**config.mk**
```make
export PLATFORM = ihp-sg13g2
export DESIGN_NAME = mem_arbiter
export DESIGN_NICKNAME = d
export VERILOG_FILES = /design/src/rtl/mem_arbiter.sv
export SDC_FILE = /design/constraint.sdc
export NUM_CORES = 1
export LEC_CHECK = 0
export BUFFER_PORTS_ARGS = -buffer_cell sg13g2_buf_2
export CAP_MARGIN = 40
export CORE_ASPECT_RATIO = 0.5
export CORE_MARGIN = 17
export CORE_UTILIZATION = 40
export CTS_CLUSTER_SIZE = 7
export DETAILED_ROUTE_END_ITERATION = 16
export PLACE_DENSITY = 0.69
export RECOVER_POWER = 25
export SETUP_SLACK_MARGIN = 0.1
export SYNTH_ARGS = -nofsm -noshare
export SYNTH_HDL_FRONTEND = slang
export SYNTH_SLANG_ARGS = --single-unit
```
**constraint.sdc**
```tcl
create_clock -name clk -period 3.35 [get_ports clk]
set_clock_uncertainty 0.05 [all_clocks]
set_input_delay 0.1675 -clock clk [delete_from_list [all_inputs] [get_ports clk]]
set_output_delay 0.1675 -clock clk [all_outputs]
set_load 0.02 [all_outputs]
```
**src/rtl/mem_arbiter.sv**
```systemverilog
// Round-robin arbiter sharing one fixed-latency memory port between the
// instruction-fetch and data requesters; one transaction in flight at a time.
module mem_arbiter #(
  parameter int LAT = 4
) (
  input  logic        clk,
  input  logic        rst,
  input  logic        i_req_in,
  input  logic [15:0] i_addr_in,
  input  logic        d_req_in,
  input  logic        d_wr_in,
  input  logic [15:0] d_addr_in,
  input  logic [15:0] d_wdata_in,
  output logic        mem_en_out,
  output logic        mem_wr_out,
  output logic [15:0] mem_addr_out,
  output logic [15:0] mem_wdata_out,
  input  logic [15:0] mem_rdata_in,
  output logic        i_done_out,
  output logic        d_done_out,
  output logic [15:0] rdata_out,
  output logic        i_stall_out,
  output logic        d_stall_out,
  output logic [2:0]  state_dbg
);

  localparam logic [2:0] S_IDLE    = 3'd0;
  localparam logic [2:0] S_ISSUE   = 3'd1;
  localparam logic [2:0] S_WAIT    = 3'd2;
  localparam logic [2:0] S_CAPTURE = 3'd3;
  localparam logic [2:0] S_DONE    = 3'd4;

  localparam logic [3:0] LAT_M1 = 4'(LAT - 1);

  // Handshake: a requester raises req and holds it (with stable address,
  // direction and data) until its one-cycle done pulse; it may keep req high
  // after done to start another transaction, granted from IDLE.

  logic [2:0] state;
  logic       own;    // 0 = instruction side, 1 = data side
  logic       pri_d;  // data side wins the next tie
  logic [3:0] cnt;
  logic       grant_d;

  assign grant_d     = d_req_in & (~i_req_in | pri_d);
  assign i_stall_out = i_req_in & ~i_done_out;
  assign d_stall_out = d_req_in & ~d_done_out;
  assign state_dbg   = state;

  always_ff @(posedge clk or posedge rst) begin
    if (rst) begin
      state         <= S_IDLE;
      own           <= 1'b0;
      pri_d         <= 1'b1;
      cnt           <= 4'd0;
      mem_en_out    <= 1'b0;
      mem_wr_out    <= 1'b0;
      mem_addr_out  <= 16'h0000;
      mem_wdata_out <= 16'h0000;
      rdata_out     <= 16'h0000;
      i_done_out    <= 1'b0;
      d_done_out    <= 1'b0;
    end else begin
      mem_en_out <= 1'b0;
      i_done_out <= 1'b0;
      d_done_out <= 1'b0;
      case (state)
        S_IDLE: begin
          if (i_req_in | d_req_in) begin
            own           <= grant_d;
            mem_wr_out    <= grant_d & d_wr_in;
            mem_addr_out  <= grant_d ? d_addr_in : i_addr_in;
            mem_wdata_out <= grant_d ? d_wdata_in : 16'h0000;
            mem_en_out    <= 1'b1;
            state         <= S_ISSUE;
          end
        end
        S_ISSUE: begin
          cnt   <= LAT_M1;
          state <= (LAT > 1) ? S_WAIT : S_CAPTURE;
        end
        S_WAIT: begin
          cnt <= cnt - 4'd1;
          if (cnt == 4'd1) state <= S_CAPTURE;
        end
        S_CAPTURE: begin
          // Read data is valid exactly LAT cycles after the issue cycle.
          if (!mem_wr_out) rdata_out <= mem_rdata_in;
          i_done_out <= ~own;
          d_done_out <= own;
          state      <= S_DONE;
        end
        S_DONE: begin
          pri_d <= ~own;
          state <= S_IDLE;
        end
        default: state <= S_IDLE;
      endcase
    end
  end

endmodule

```
# Yosys cells after proc, flatten, opt, wreduce, memory -nomap -nowiden
# Cells that the tools add are included.
dict set report totals {
  regBits 61
  out_inout_bits 57
}
dict set report op_classes {
  n_addsub 1
  eq_ne 7
  n_mux 10
  bitwise 11
  n_reduce_logical 5
}
# cell count
set op_table {}
lappend op_table {{2-to-1 mux 16 bit} 2}
lappend op_table {{one-hot mux 3 bit (4 select lines)} 1}
lappend op_table {{one-hot mux 4 bit (2 select lines)} 1}
lappend op_table {{== test 3 x 2 -> 1 bit, second input constant} 2}
lappend op_table {{2-to-1 mux 3 bit} 2}
lappend op_table {{AND reduction 2 bit} 3}
lappend op_table {{inverter 1 bit} 5}
lappend op_table {{AND 1 bit} 4}
lappend op_table {{== test 4 x 1 -> 1 bit, second input constant} 1}
lappend op_table {{2-to-1 mux 1 bit} 4}
lappend op_table {{!= test 2 bit, second input constant} 2}
lappend op_table {{subtractor 4 x 1 -> 4 bit, second input constant} 1}
lappend op_table {{== test 3 x 1 -> 1 bit, second input constant} 1}
lappend op_table {{== test 3 bit, second input constant} 1}
lappend op_table {{logical NOT 3 bit} 1}
lappend op_table {{OR 1 bit} 2}
lappend op_table {{nonzero test 2 bit} 1}

# Depth between registers and ports, before layout
# Gate-level depths: netlist of run 1.
dict set report depth {
  depth_word 4
  mapped_depth 6
}

# Worst setup path before layout of run 1
# Ideal clock, no wire load.
dict set report synth_path {
  path_type {reg2reg}
  start {register state[1], in the netlist state_dbg[1]}
  end {register rdata_out[0]}
  setup_ns 0.122
  t_arrival_ns 0.992
  path_slack_ns 2.186
  stages_incl_launch_ff 6
  n_path_buf 2
  period_less_slack_ns 1.164
  cell_sequence {dfrbpq_1 buf_2 nand3b_1 nor2_2 buf_4 mux2_1}
}
dict set report synth_via {
  elab_chain_len 2
}
# item line_no
set synth_rtl {}
lappend synth_rtl {{from (decl)} 39} ;# logic [2:0] state;
lappend synth_rtl {{from (signal assigned)} 80} ;# state <= (LAT > 1) ? S_WAIT : S_CAPTURE;
lappend synth_rtl {{== test 3 x 2 -> 1 bit} 67} ;# case (state)
lappend synth_rtl {{AND reduction 2 bit (no source line)} -}
lappend synth_rtl {{to (signal assigned)} 88} ;# if (!mem_wr_out) rdata_out <= mem_rdata_in;
lappend synth_rtl {{to (decl)} 21} ;# output logic [15:0] rdata_out,
# Every way passes these cells.
# A chain may end at the register's enable or synchronous reset.

# Final worst setup path of run 1
dict set report layout_path {
  start {register state[0], in the netlist state_dbg[0]}
  end {register mem_wdata_out[14]}
}
dict set report layout_via {
  elab_chain_len 2
}
# item line_no
set layout_rtl {}
lappend layout_rtl {{logical NOT 3 bit} 67}
lappend layout_rtl {{AND reduction 2 bit (no source line)} -}
lappend layout_rtl {{to (signal assigned)} 73} ;# mem_wdata_out <= grant_d ? d_wdata_in : 16'h0000;
lappend layout_rtl {{to (decl)} 17} ;# output logic [15:0] mem_wdata_out,
# Every way passes these cells.

==> results of run 1 <==
[report_power, final]
| group | internal, uW | total [uW] | switching (uW) |
|---|---|---|---|
| clock | 715 | 977 | 262 |
| combinational | 400 | 940 | 539 |
| sequential | 1440 | 1560 | 124 |
[routing by layer]
metal / GRT usage / part of all wire / wire length [um]
Metal4: 0 / 0.028 / 329
Metal5: 0 / 0 / 0
Metal3: 0.101 / 0.37 / 4400
Metal2: 0.207 / 0.60 / 7090
[worst max-delay path: cells and delay by family (launching register included)]
| family | cells | cell delay, ps |
|---|---|---|
| buffers and inverters | 4 | 610 |
| flip-flops | 1 | 230 |
| AO/OA/AOI/OAI | 1 | 90 |
| AND/OR/NAND/NOR | 2 | 330 |
[worst paths after layout]
check	slack (ps)	endpoint	from	cells after the start
max in group asynchronous	2440	mem_addr_out[12]$_DFFE_PP0P_	rst	5
worst min-delay path	10	mem_addr_out[11]$_DFFE_PP0P_	d_addr_in[11]	3
min in group asynchronous	50	d_done_out$_DFF_PP0_	rst	2
worst min register to register	240	i_done_out$_DFF_PP0_	own$_DFFE_PP0P_	1
worst max-delay path	1920	mem_wdata_out[14]$_DFFE_PP0P_	state_dbg[0]$_DFFE_PP0P_	7
worst max register to register	1920	mem_wdata_out[14]$_DFFE_PP0P_	state_dbg[0]$_DFFE_PP0P_	7
[repair_timing]
item | CTS | global route
hold buffers | 11 | 3
endpoints found under the hold margin | 11 | 3
gates resized for setup | 0 | 0
endpoints found under the setup margin | 0 | 0
[final cells by class]
cell class | instances | area (um2)
clock buffer | 17 | 749
clock inverter | 3 | 16.3
fill | 621 | 4700
inverter | 56 | 307
multi-input combinational | 130 | 1480
sequential | 61 | 2990
timing repair buffer | 171 | 1590
[cells by family after synthesis]
group	Yosys count	share of synthesized area
flops	61	0.604
buf+inv	74	0.0958
mux	17	0.0624
compound gates	60	0.130
simple gates	52	0.104
xor+xnor	1	0.00294
[state kept, by name (all words and copies together), names as in the netlist]
signal / count
mem_wr_out: 1
i_done_out: 1
mem_wdata_out: 16
own: 1
rdata_out: 16
mem_en_out: 1
pri_d: 1
d_done_out: 1
mem_addr_out: 16
state_dbg: 3
cnt: 4
[layout by cell type, fill, tap and decap left out, types with 2 or more instances in the layout]
cell type,netlist,layout
nor3_1,2,2
nand3_1,3,3
a21o_1,3,3
buf_1,10,37
nor2b_1,3,3
dfrbpq_1,61,61
buf_16,0,16
a21oi_1,19,19
inv_1,55,58
and3_1,2,2
dlygate4sd3_1,0,14
and2_1,2,2
nand2_1,2,2
nand4_1,19,19
nor2_1,6,6
nand2b_1,7,7
a221oi_1,16,16
buf_2,4,120
mux2_1,17,17
nand3b_1,2,2
or2_1,2,2
o21ai_1,21,21
[metrics by stage]
stage                     std cells  total power [uW]
after floorplan                 265              2120
after global placement          404              2480
after detailed placement        404              2510
after CTS                       435              3510
after global routing            438              3640
final                           438              3480
==> reports/results.ini, run 1 <==
[timing]
hold_violations=0
fmax_ghz=0.698
fin_hold_ws_ps=11.6
slew_violations=0
drv_fanout=1
finalSetupTns_ps=0
fin_crit_ps=1430
setup_viol=0
rsz0062_at_grt=false
tightest_slew_ps=234
slew_headroom=0.907
layout_setup_ws_ps=1920
fin_crit_sh=0.428

[logic_synthesis]
syn_inst=265
syn_nets=334
synth_ff_type=dfrbpq_1
ys_top_cells_by_area=dfrbpq_1, mux2_1, inv_1
yosys.area.top_type=dfrbpq_1
yosysWarnings=1
synth.most_common_cell=dfrbpq_1
netlist_area_um2=4940
seq_area_frac_synth=0.604
avgSynthCellArea_um2=18.7
ys_seq_elements=61
yosysTopAreaCellShare=0.604
ys_types=26
yosys-top-cells-count=dfrbpq_1, inv_1, o21ai_1, a21oi_1, nand4_1

[die]
initial_utilization=0.418
die_area_um2=21500
taps=0
dieHeight_um=113
die_w_um=191
core_area_um2=11800
pin_count=126
rows=20

[critical_path]
slowest_delay_ps=230
cp_common_cell=buf_1
endpoint_kind=flip-flop
critPathMaxFanout=8
slowest_stage=dfrbpq_1
worstPathArrival_ps=1550
cp.required_ps=3460
cp_cell_sequence=nor3_2 -> buf_1 -> buf_1 -> nand2_1 -> inv_2 -> buf_1 -> o21ai_1
critPathLaunchType=flip-flop
crit_type=reg2reg

[detailed_routing]
wirelength_mm=11.8
vias_per_cell=5.70
drt-initial-drc-count=112
num_vias=2496
ant_nets=0
wl_per_cell_um=27.0
dr.pass1.iters=4
drc=0

[place]
gp_congestion=0.527
pre_cts_slack_ps=1960
portBuffers=125
hpwl_mm=9.25
detailed_place.area_um2=6140

[global_route]
grt_pass1_vias=2594
grt_max_degree=17
antenna_found_initial=0
grt_pass1_wl_mm=17.9
track_usage=0.0735
gr-total-overflow=0

[cts]
cts_setup_buffers=0
clockBufferDepth=2
numCtsBuffers=17
insertion_delay_ps=280
cts_root_buf=buf_8
htree_levels=4
cts_tree=done
clk_pin_slew_ps=30
cts_sinks=61

[layout]
final_cell_area_um2=7130
finish.utilization=0.603
post_route_cells_drive_above_1_share=0.320
areaGrowthSynthToFinish_pct=44.2
final_nets=506
antenna_cells=0

[power_and_ir_drop]
p_leak_uw=0.350
power_density_nw_per_um2=488
vdd.ir_drop.worst_mv=6.07

[min_path]
hold_class=in2reg

[status]
violations=fanout limit
status=finished, violations left

[job]
maxCapViolations=0

(Power assumes the default switching activity.)
==> run 2, diff against run 1 <==
--- a/config.mk
+++ b/config.mk
@@ -5,6 +5,7 @@
 export SDC_FILE = /design/constraint.sdc
 export NUM_CORES = 1
 export LEC_CHECK = 0
+export ABC_AREA = 1
 export BUFFER_PORTS_ARGS = -buffer_cell sg13g2_buf_2
 export CAP_MARGIN = 40
 export CORE_ASPECT_RATIO = 0.5
@@ -12,7 +13,7 @@
 export CORE_UTILIZATION = 40
 export CTS_CLUSTER_SIZE = 7
 export DETAILED_ROUTE_END_ITERATION = 16
-export PLACE_DENSITY = 0.69
+export PLACE_DENSITY = 0.67
 export RECOVER_POWER = 25
 export SETUP_SLACK_MARGIN = 0.1
 export SYNTH_ARGS = -nofsm -noshare
==> constraint.sdc (replaced) <==
create_clock -name clk -period 1.39 [get_ports clk]
set_clock_uncertainty 0.05 [all_clocks]
set_input_delay 0.0695 -clock clk [delete_from_list [all_inputs] [get_ports clk]]
set_output_delay 0.0695 -clock clk [all_outputs]
set_load 0.02 [all_outputs]
==> reports/results.ini, run 2 <==
[critical_path]
r2r_start=pri_d$_DFFE_PP1P_
timing.rr.end=mem_addr_out[1]$_DFFE_PP0P_
slowest_stage=dlygate4sd3_1
startpoint=pri_d$_DFFE_PP1P_
worstSetupEndpoint=mem_addr_out[1]$_DFFE_PP0P_
slowest_delay_ps=370  ; +140 ps
cp.required_ps=1520  ; -1940 ps
worstPathArrival_ps=1350  ; -200 ps
rr_worst_depth=7  ; unchanged
crit_type=reg2reg
cp_cell_sequence=nand2_2 -> buf_1 -> nand3_1 -> nand2_1 -> dlygate4sd3_1 -> nand2_1 -> nand2_2
rrSetupSlack_ps=170  ; -1750 ps
critPathMaxFanout=8  ; unchanged
critPathLaunchType=flip-flop
endpoint_kind=flip-flop

[logic_synthesis]
ys_top_cells_by_area=dfrbpq_1, nand2_1, nand2_2
yosys.area.top_type=dfrbpq_1
syn_nets=413  ; +24%
yosysTopAreaCellShare=0.544  ; -0.0605
ys_seq_elements=61  ; unchanged
yosys-top-cells-count=nand2_1, dfrbpq_1, inv_1, o21ai_1, nand2_2
yosysWarnings=1  ; unchanged
seq_area_frac_synth=0.544  ; -0.0605
avgSynthCellArea_um2=16.0  ; -14%
netlist_area_um2=5490  ; +11%
ys_types=20  ; -23%
synth_ff_type=dfrbpq_1
syn_inst=344  ; +30%
synth.most_common_cell=nand2_1

[job]
maxCapViolations=0  ; unchanged

[place]
pre_cts_slack_ps=325  ; -1630 ps
portBuffers=125  ; unchanged
dp.cells=488  ; +21%
gp_congestion=0.550  ; +4.4%
detailed_place.area_um2=6570  ; +7.0%
hpwl_mm=9.20  ; -0.51%

[die]
initial_utilization=0.419  ; +0.00121
pin_count=126  ; unchanged
die_area_um2=23300  ; +8.4%
core_area_um2=13100  ; +11%
dieHeight_um=117  ; +3.8%
die_w_um=200  ; +4.5%
rows=21  ; +5.0%
taps=0  ; unchanged

[global_route]
gr-total-overflow=0  ; unchanged
grt_pass1_vias=2967  ; +14%
antenna_found_initial=0  ; unchanged
grt_pass1_wl_mm=19.5  ; +9.3%
grt_max_degree=17  ; unchanged
track_usage=0.0737  ; +0.000248

[timing]
slew_violations=0  ; unchanged
slew_headroom=0.867  ; -0.0396
layout_setup_ws_ps=171  ; -1750 ps
finalSetupTns_ps=0  ; unchanged
hold_violations=0  ; unchanged
fmax_ghz=0.821  ; +18%
drv_fanout=1  ; unchanged
fin_crit_ps=1220  ; -214 ps
setup_viol=0  ; unchanged
fin_crit_sh=0.877  ; +0.449
rsz0062_at_grt=true
tightest_slew_ps=333  ; +99.2 ps

[layout]
final_common_cell=buf_2
post_route_cells_drive_above_1_share=0.280  ; -0.0399
mostFrequentLayoutCells=buf_2, nand2_1, dlygate4sd3_1
register_area_um2=2990  ; unchanged
stdcell_count=572  ; +31%
top_regs=mem_addr_out x16, mem_wdata_out x16, rdata_out x16
antenna_cells=0  ; unchanged
final_nets=640  ; +26%
final_cell_area_um2=8320  ; +17%
areaGrowthSynthToFinish_pct=51.5
n_fill_cell=678  ; +9.2%
multi_input_area_um2=1920  ; +29%

[cts]
cts_root_buf=buf_8
clockBufferDepth=2  ; unchanged
htree_levels=4  ; unchanged
insertion_delay_ps=290  ; about the same
numCtsBuffers=17  ; unchanged
clk_pin_slew_ps=30  ; about the same
cts_sinks=61  ; unchanged
cts_tree=done

[power_and_ir_drop]
p_leak_uw=0.371  ; +6.0%
p_total_uw=8370  ; +140%
power_density_nw_per_um2=1010  ; +110%
vdd.ir_drop.worst_mv=13.6  ; +120%

[detailed_routing]
vias_per_cell=4.98  ; -13%
wirelength_mm=12.6  ; +6.8%
ant_nets=0  ; unchanged
drc=0  ; unchanged
num_vias=2849  ; +14%
dr.pass1.iters=4  ; unchanged
drt-initial-drc-count=154  ; +38%
wl_per_cell_um=22.1  ; -18%

[status]
status=finished, violations left
violations=fanout limit

[min_path]
hold_class=in2reg

-- run 2: cell types whose count changed after synthesis, moves of 8 or more --
cell and change:
nand3_1 +17, inv_1 -11, a221oi_1 -16, nand2_1 +94, mux2_1 -17, a21oi_1 -19
nand4_1 -19, buf_1 -8, buf_8 +9, nand2_2 +36, nor2b_1 +16, o21ai_1 +17
-- run 2: metal layers --
metal	global-route usage	routed length, um	share of wire
Metal2	0.187	7070	0.56
Metal3	0.115	5400	0.43
Metal4	0	149	0.012
Metal5	0	0	0
-- run 2: area by class of cell --
type,instances,share of cell area
Clock buffer,17,0.0900
Clock inverter,3,0.00196
Inverter,45,0.0310
Multi-Input combinational cell,222,0.231
Sequential cell,61,0.359
Timing Repair Buffer,224,0.287
-- run 2: worst max-delay path: cells and delay by family, from the launching register on --
| family | cells | cell delay, ps |
|---|---|---|
| buffers and inverters | 2 | 540 |
| DFF | 1 | 180 |
| and+or+nand+nor | 5 | 350 |
-- run 2: worst min path at each step --
stage / depth (start not counted) / slack (ps) / endpoint / start
detailed placement: 3 / 200 / rdata_out[9]$_DFFE_PP0P_ / mem_rdata_in[9]
global route: 5 / 10 / mem_addr_out[3]$_DFFE_PP0P_ / d_addr_in[3]
floorplan: 2 / 130 / rdata_out[0]$_DFFE_PP0P_ / mem_rdata_in[0]
finish: 5 / 0.9 / mem_addr_out[10]$_DFFE_PP0P_ / d_addr_in[10]
global placement: 3 / 200 / rdata_out[9]$_DFFE_PP0P_ / mem_rdata_in[9]
CTS: 5 / 0.1 / mem_addr_out[10]$_DFFE_PP0P_ / d_addr_in[10]
-- run 2: logic make-up (layout without fill, tap and decap cells) --
| family | after synthesis | count (layout) | synth area share |
|---|---|---|---|
| simple gates | 181 | 181 | 0.280 |
| flops | 61 | 61 | 0.544 |
| buf+inv | 61 | 289 | 0.106 |
| compound gates | 39 | 39 | 0.0647 |
| xor+xnor | 2 | 2 | 0.00528 |
-- run 2: power breakdown --
group / internal, uW / switching [uW]
Sequential: 3420 / 260
Clock: 1720 / 622
Combinational: 929 / 1410
-- run 2: timing repair --
action,4_1_cts,5_1_grt
hold endpoints to repair,48,1
resized for setup,0,4
hold buffers,61,1
endpoints found under the setup margin,0,7
setup buffers,0,2
-- run 2: metrics by stage --
| stage | util | hold WS, ps |
|---|---|---|
| floorplan | - | 130 |
| global placement | 0.501 | 196 |
| detailed placement | 0.501 | 196 |
| CTS | 0.636 | 0.120 |
| global route | 0.635 | 10.9 |
| finish | 0.635 | 0.853 |
==> run 3, diff against run 2 <==
--- a/config.mk
+++ b/config.mk
@@ -7,14 +7,13 @@
 export LEC_CHECK = 0
 export ABC_AREA = 1
 export BUFFER_PORTS_ARGS = -buffer_cell sg13g2_buf_2
-export CAP_MARGIN = 40
+export CAP_MARGIN = 20
 export CORE_ASPECT_RATIO = 0.5
 export CORE_MARGIN = 17
 export CORE_UTILIZATION = 40
 export CTS_CLUSTER_SIZE = 7
 export DETAILED_ROUTE_END_ITERATION = 16
 export PLACE_DENSITY = 0.67
-export RECOVER_POWER = 25
 export SETUP_SLACK_MARGIN = 0.1
 export SYNTH_ARGS = -nofsm -noshare
 export SYNTH_HDL_FRONTEND = slang
==> reports/results.ini, run 3 (same netlist as run 2, synthesis figures left out) <==
[power_and_ir_drop]
vdd.ir_drop.worst_mv=15.1  ; +11%
power_density_nw_per_um2=1010  ; +0.13%
p_leak_uw=0.373  ; +0.56%

[cts]
cts_root_buf=buf_8
clockBufferDepth=2  ; unchanged
clk_pin_slew_ps=30  ; about the same
insertion_delay_ps=280  ; about the same
cts_sinks=61  ; unchanged
htree_levels=4  ; unchanged
cts_tree=done
numCtsBuffers=17  ; unchanged

[critical_path]
cp.required_ps=1510  ; about the same
critical_path_cell_count=7  ; unchanged
crit_family=buffers and inverters
slowest_stage=dlygate4sd3_1
worstPathArrival_ps=1350  ; about the same
critPathLaunchType=flip-flop
cp_cell_sequence=nand2_2 -> buf_1 -> nand3_1 -> nand2_1 -> dlygate4sd3_1 -> nand2_1 -> nand2_2
crit_type=reg2reg
rr_worst_depth=7  ; unchanged
endpoint_kind=flip-flop
path_buf_inv=2  ; unchanged
slowest_delay_ps=370  ; about the same
critPathMaxFanout=8  ; unchanged

[global_route]
track_usage=0.0737  ; unchanged
metal4_usage=0  ; unchanged
grt_max_degree=17  ; unchanged
use_metal2=0.187  ; unchanged
grt_pass1_vias=2967  ; unchanged
grt_pass1_wl_mm=19.5  ; unchanged
top_usage_layer=Metal2
use_metal3=0.115  ; unchanged
gr-total-overflow=0  ; unchanged
antenna_found_initial=0  ; unchanged

[timing]
slew_violations=0  ; unchanged
fin_hold_ws_ps=8.97  ; +8.12 ps
finalSetupTns_ps=0  ; unchanged
rsz0062_at_grt=true
drv_fanout=1  ; unchanged
fmax_ghz=0.813  ; -0.91%
hold_violations=0  ; unchanged
tightest_slew_ps=317  ; -16.2 ps
fin_crit_sh=0.885  ; +0.00807
slew_headroom=0.873  ; +0.00647
fin_crit_ps=1230  ; +11.2 ps
setup_viol=0  ; unchanged

[die]
dieHeight_um=117  ; unchanged
initial_utilization=0.419  ; unchanged
rows=21  ; unchanged
die_w_um=200  ; unchanged
core_area_um2=13100  ; unchanged
pin_count=126  ; unchanged
die_area_um2=23300  ; unchanged
taps=0  ; unchanged

[layout]
post_route_cells_drive_above_1_share=0.336  ; +0.0559
final_common_cell=buf_2
antenna_cells=0  ; unchanged
multi_input_area_um2=1920  ; +0.19%
stdcell_count=572  ; unchanged
n_fill_cell=656  ; -3.2%
mostFrequentLayoutCells=buf_2, nand2_1, dlygate4sd3_1
final_nets=640  ; unchanged
areaGrowthSynthToFinish_pct=52.6
register_area_um2=2990  ; unchanged
top_regs=mem_addr_out x16, mem_wdata_out x16, rdata_out x16

[place]
gp_congestion=0.550  ; unchanged
hpwl_mm=9.20  ; unchanged
portBuffers=125  ; unchanged
dp.cells=488  ; unchanged

[status]
status=finished, violations left
violations=fanout limit

[detailed_routing]
num_vias=2810  ; -1.4%
drt-initial-drc-count=149  ; -3.2%
dr.pass1.iters=4  ; unchanged
wirelength_mm=12.6  ; -0.32%
vias_per_cell=4.91  ; -1.4%
ant_nets=0  ; unchanged
drc=0  ; unchanged
wl_per_cell_um=22.0  ; -0.32%

[job]
maxCapViolations=0  ; unchanged

[min_path]
hold_class=in2reg
holdPathStages=5  ; unchanged

==> run 3: cell count changes in the layout (fill, tap and decap cells not counted) <==
cell	previous run	this run
nand2_2	35	36
buf_1	58	28
nand2_1	97	96
buf_2	103	133
inv_2	0	1
inv_1	47	46
==> run 3: layout make-up <==
class	instances	share of cell area
sequential	61	0.356
timing repair buffer	224	0.292
multi-input combinational	222	0.229
clock buffer	17	0.0894
inverter	45	0.0310
clock inverter	3	0.00195
==> run 3: what timing repair did <==
item                       in CTS  in global routing
resized for setup               0                  4
hold endpoints to repair       48                  1
hold buffers                   61                  1
setup endpoints to repair       0                  7
setup buffers                   0                  2
==> run 3: per-stage QoR <==
step                      worst slack, ps  total power (uW)  utilization  cell area [um2]
after CTS                             122              8480        0.636             8330
after floorplan                       474              5290            -             5500
final                                 160              8440        0.640             8380
after detailed placement              325              5980        0.501             6570
after global placement                345              5950        0.501             6570
after global routing                 84.8              8870        0.640             8380
==> run 3: where the power goes <==
part	switching, uW	internal, uW
Sequential	265	3420
Clock	620	1720
Combinational	1410	997
Total	2300	6140
==> run 3: path summary, 6_finish.rpt <==
check / end / slack (ps) / startpoint
max reg2reg: mem_addr_out[1]$_DFFE_PP0P_ / 160 / pri_d$_DFFE_PP1P_
min reg2reg: i_done_out$_DFF_PP0_ / 210 / own$_DFFE_PP0P_
max in group asynchronous: rdata_out[4]$_DFFE_PP0P_ / 500 / rst
min in group asynchronous: mem_wdata_out[13]$_DFFE_PP0P_ / 390 / rst
min: mem_addr_out[10]$_DFFE_PP0P_ / 9 / d_addr_in[10]
max: mem_addr_out[1]$_DFFE_PP0P_ / 160 / pri_d$_DFFE_PP1P_
==> run 3: worst reg2reg max path, stage delays in order, from the launching register on <==
cell	delay, ps
dfrbpq_1	180
nand2_2	70
buf_1	180
nand3_1	130
nand2_1	60
dlygate4sd3_1	370
nand2_1	60
nand2_2	30
==> run 3: routing by layer <==
metal	vias up	wire, um
Metal3	30	5330
Metal5	-	0
Metal4	0	151
Metal2	1226	7110
Metal1	1554	-
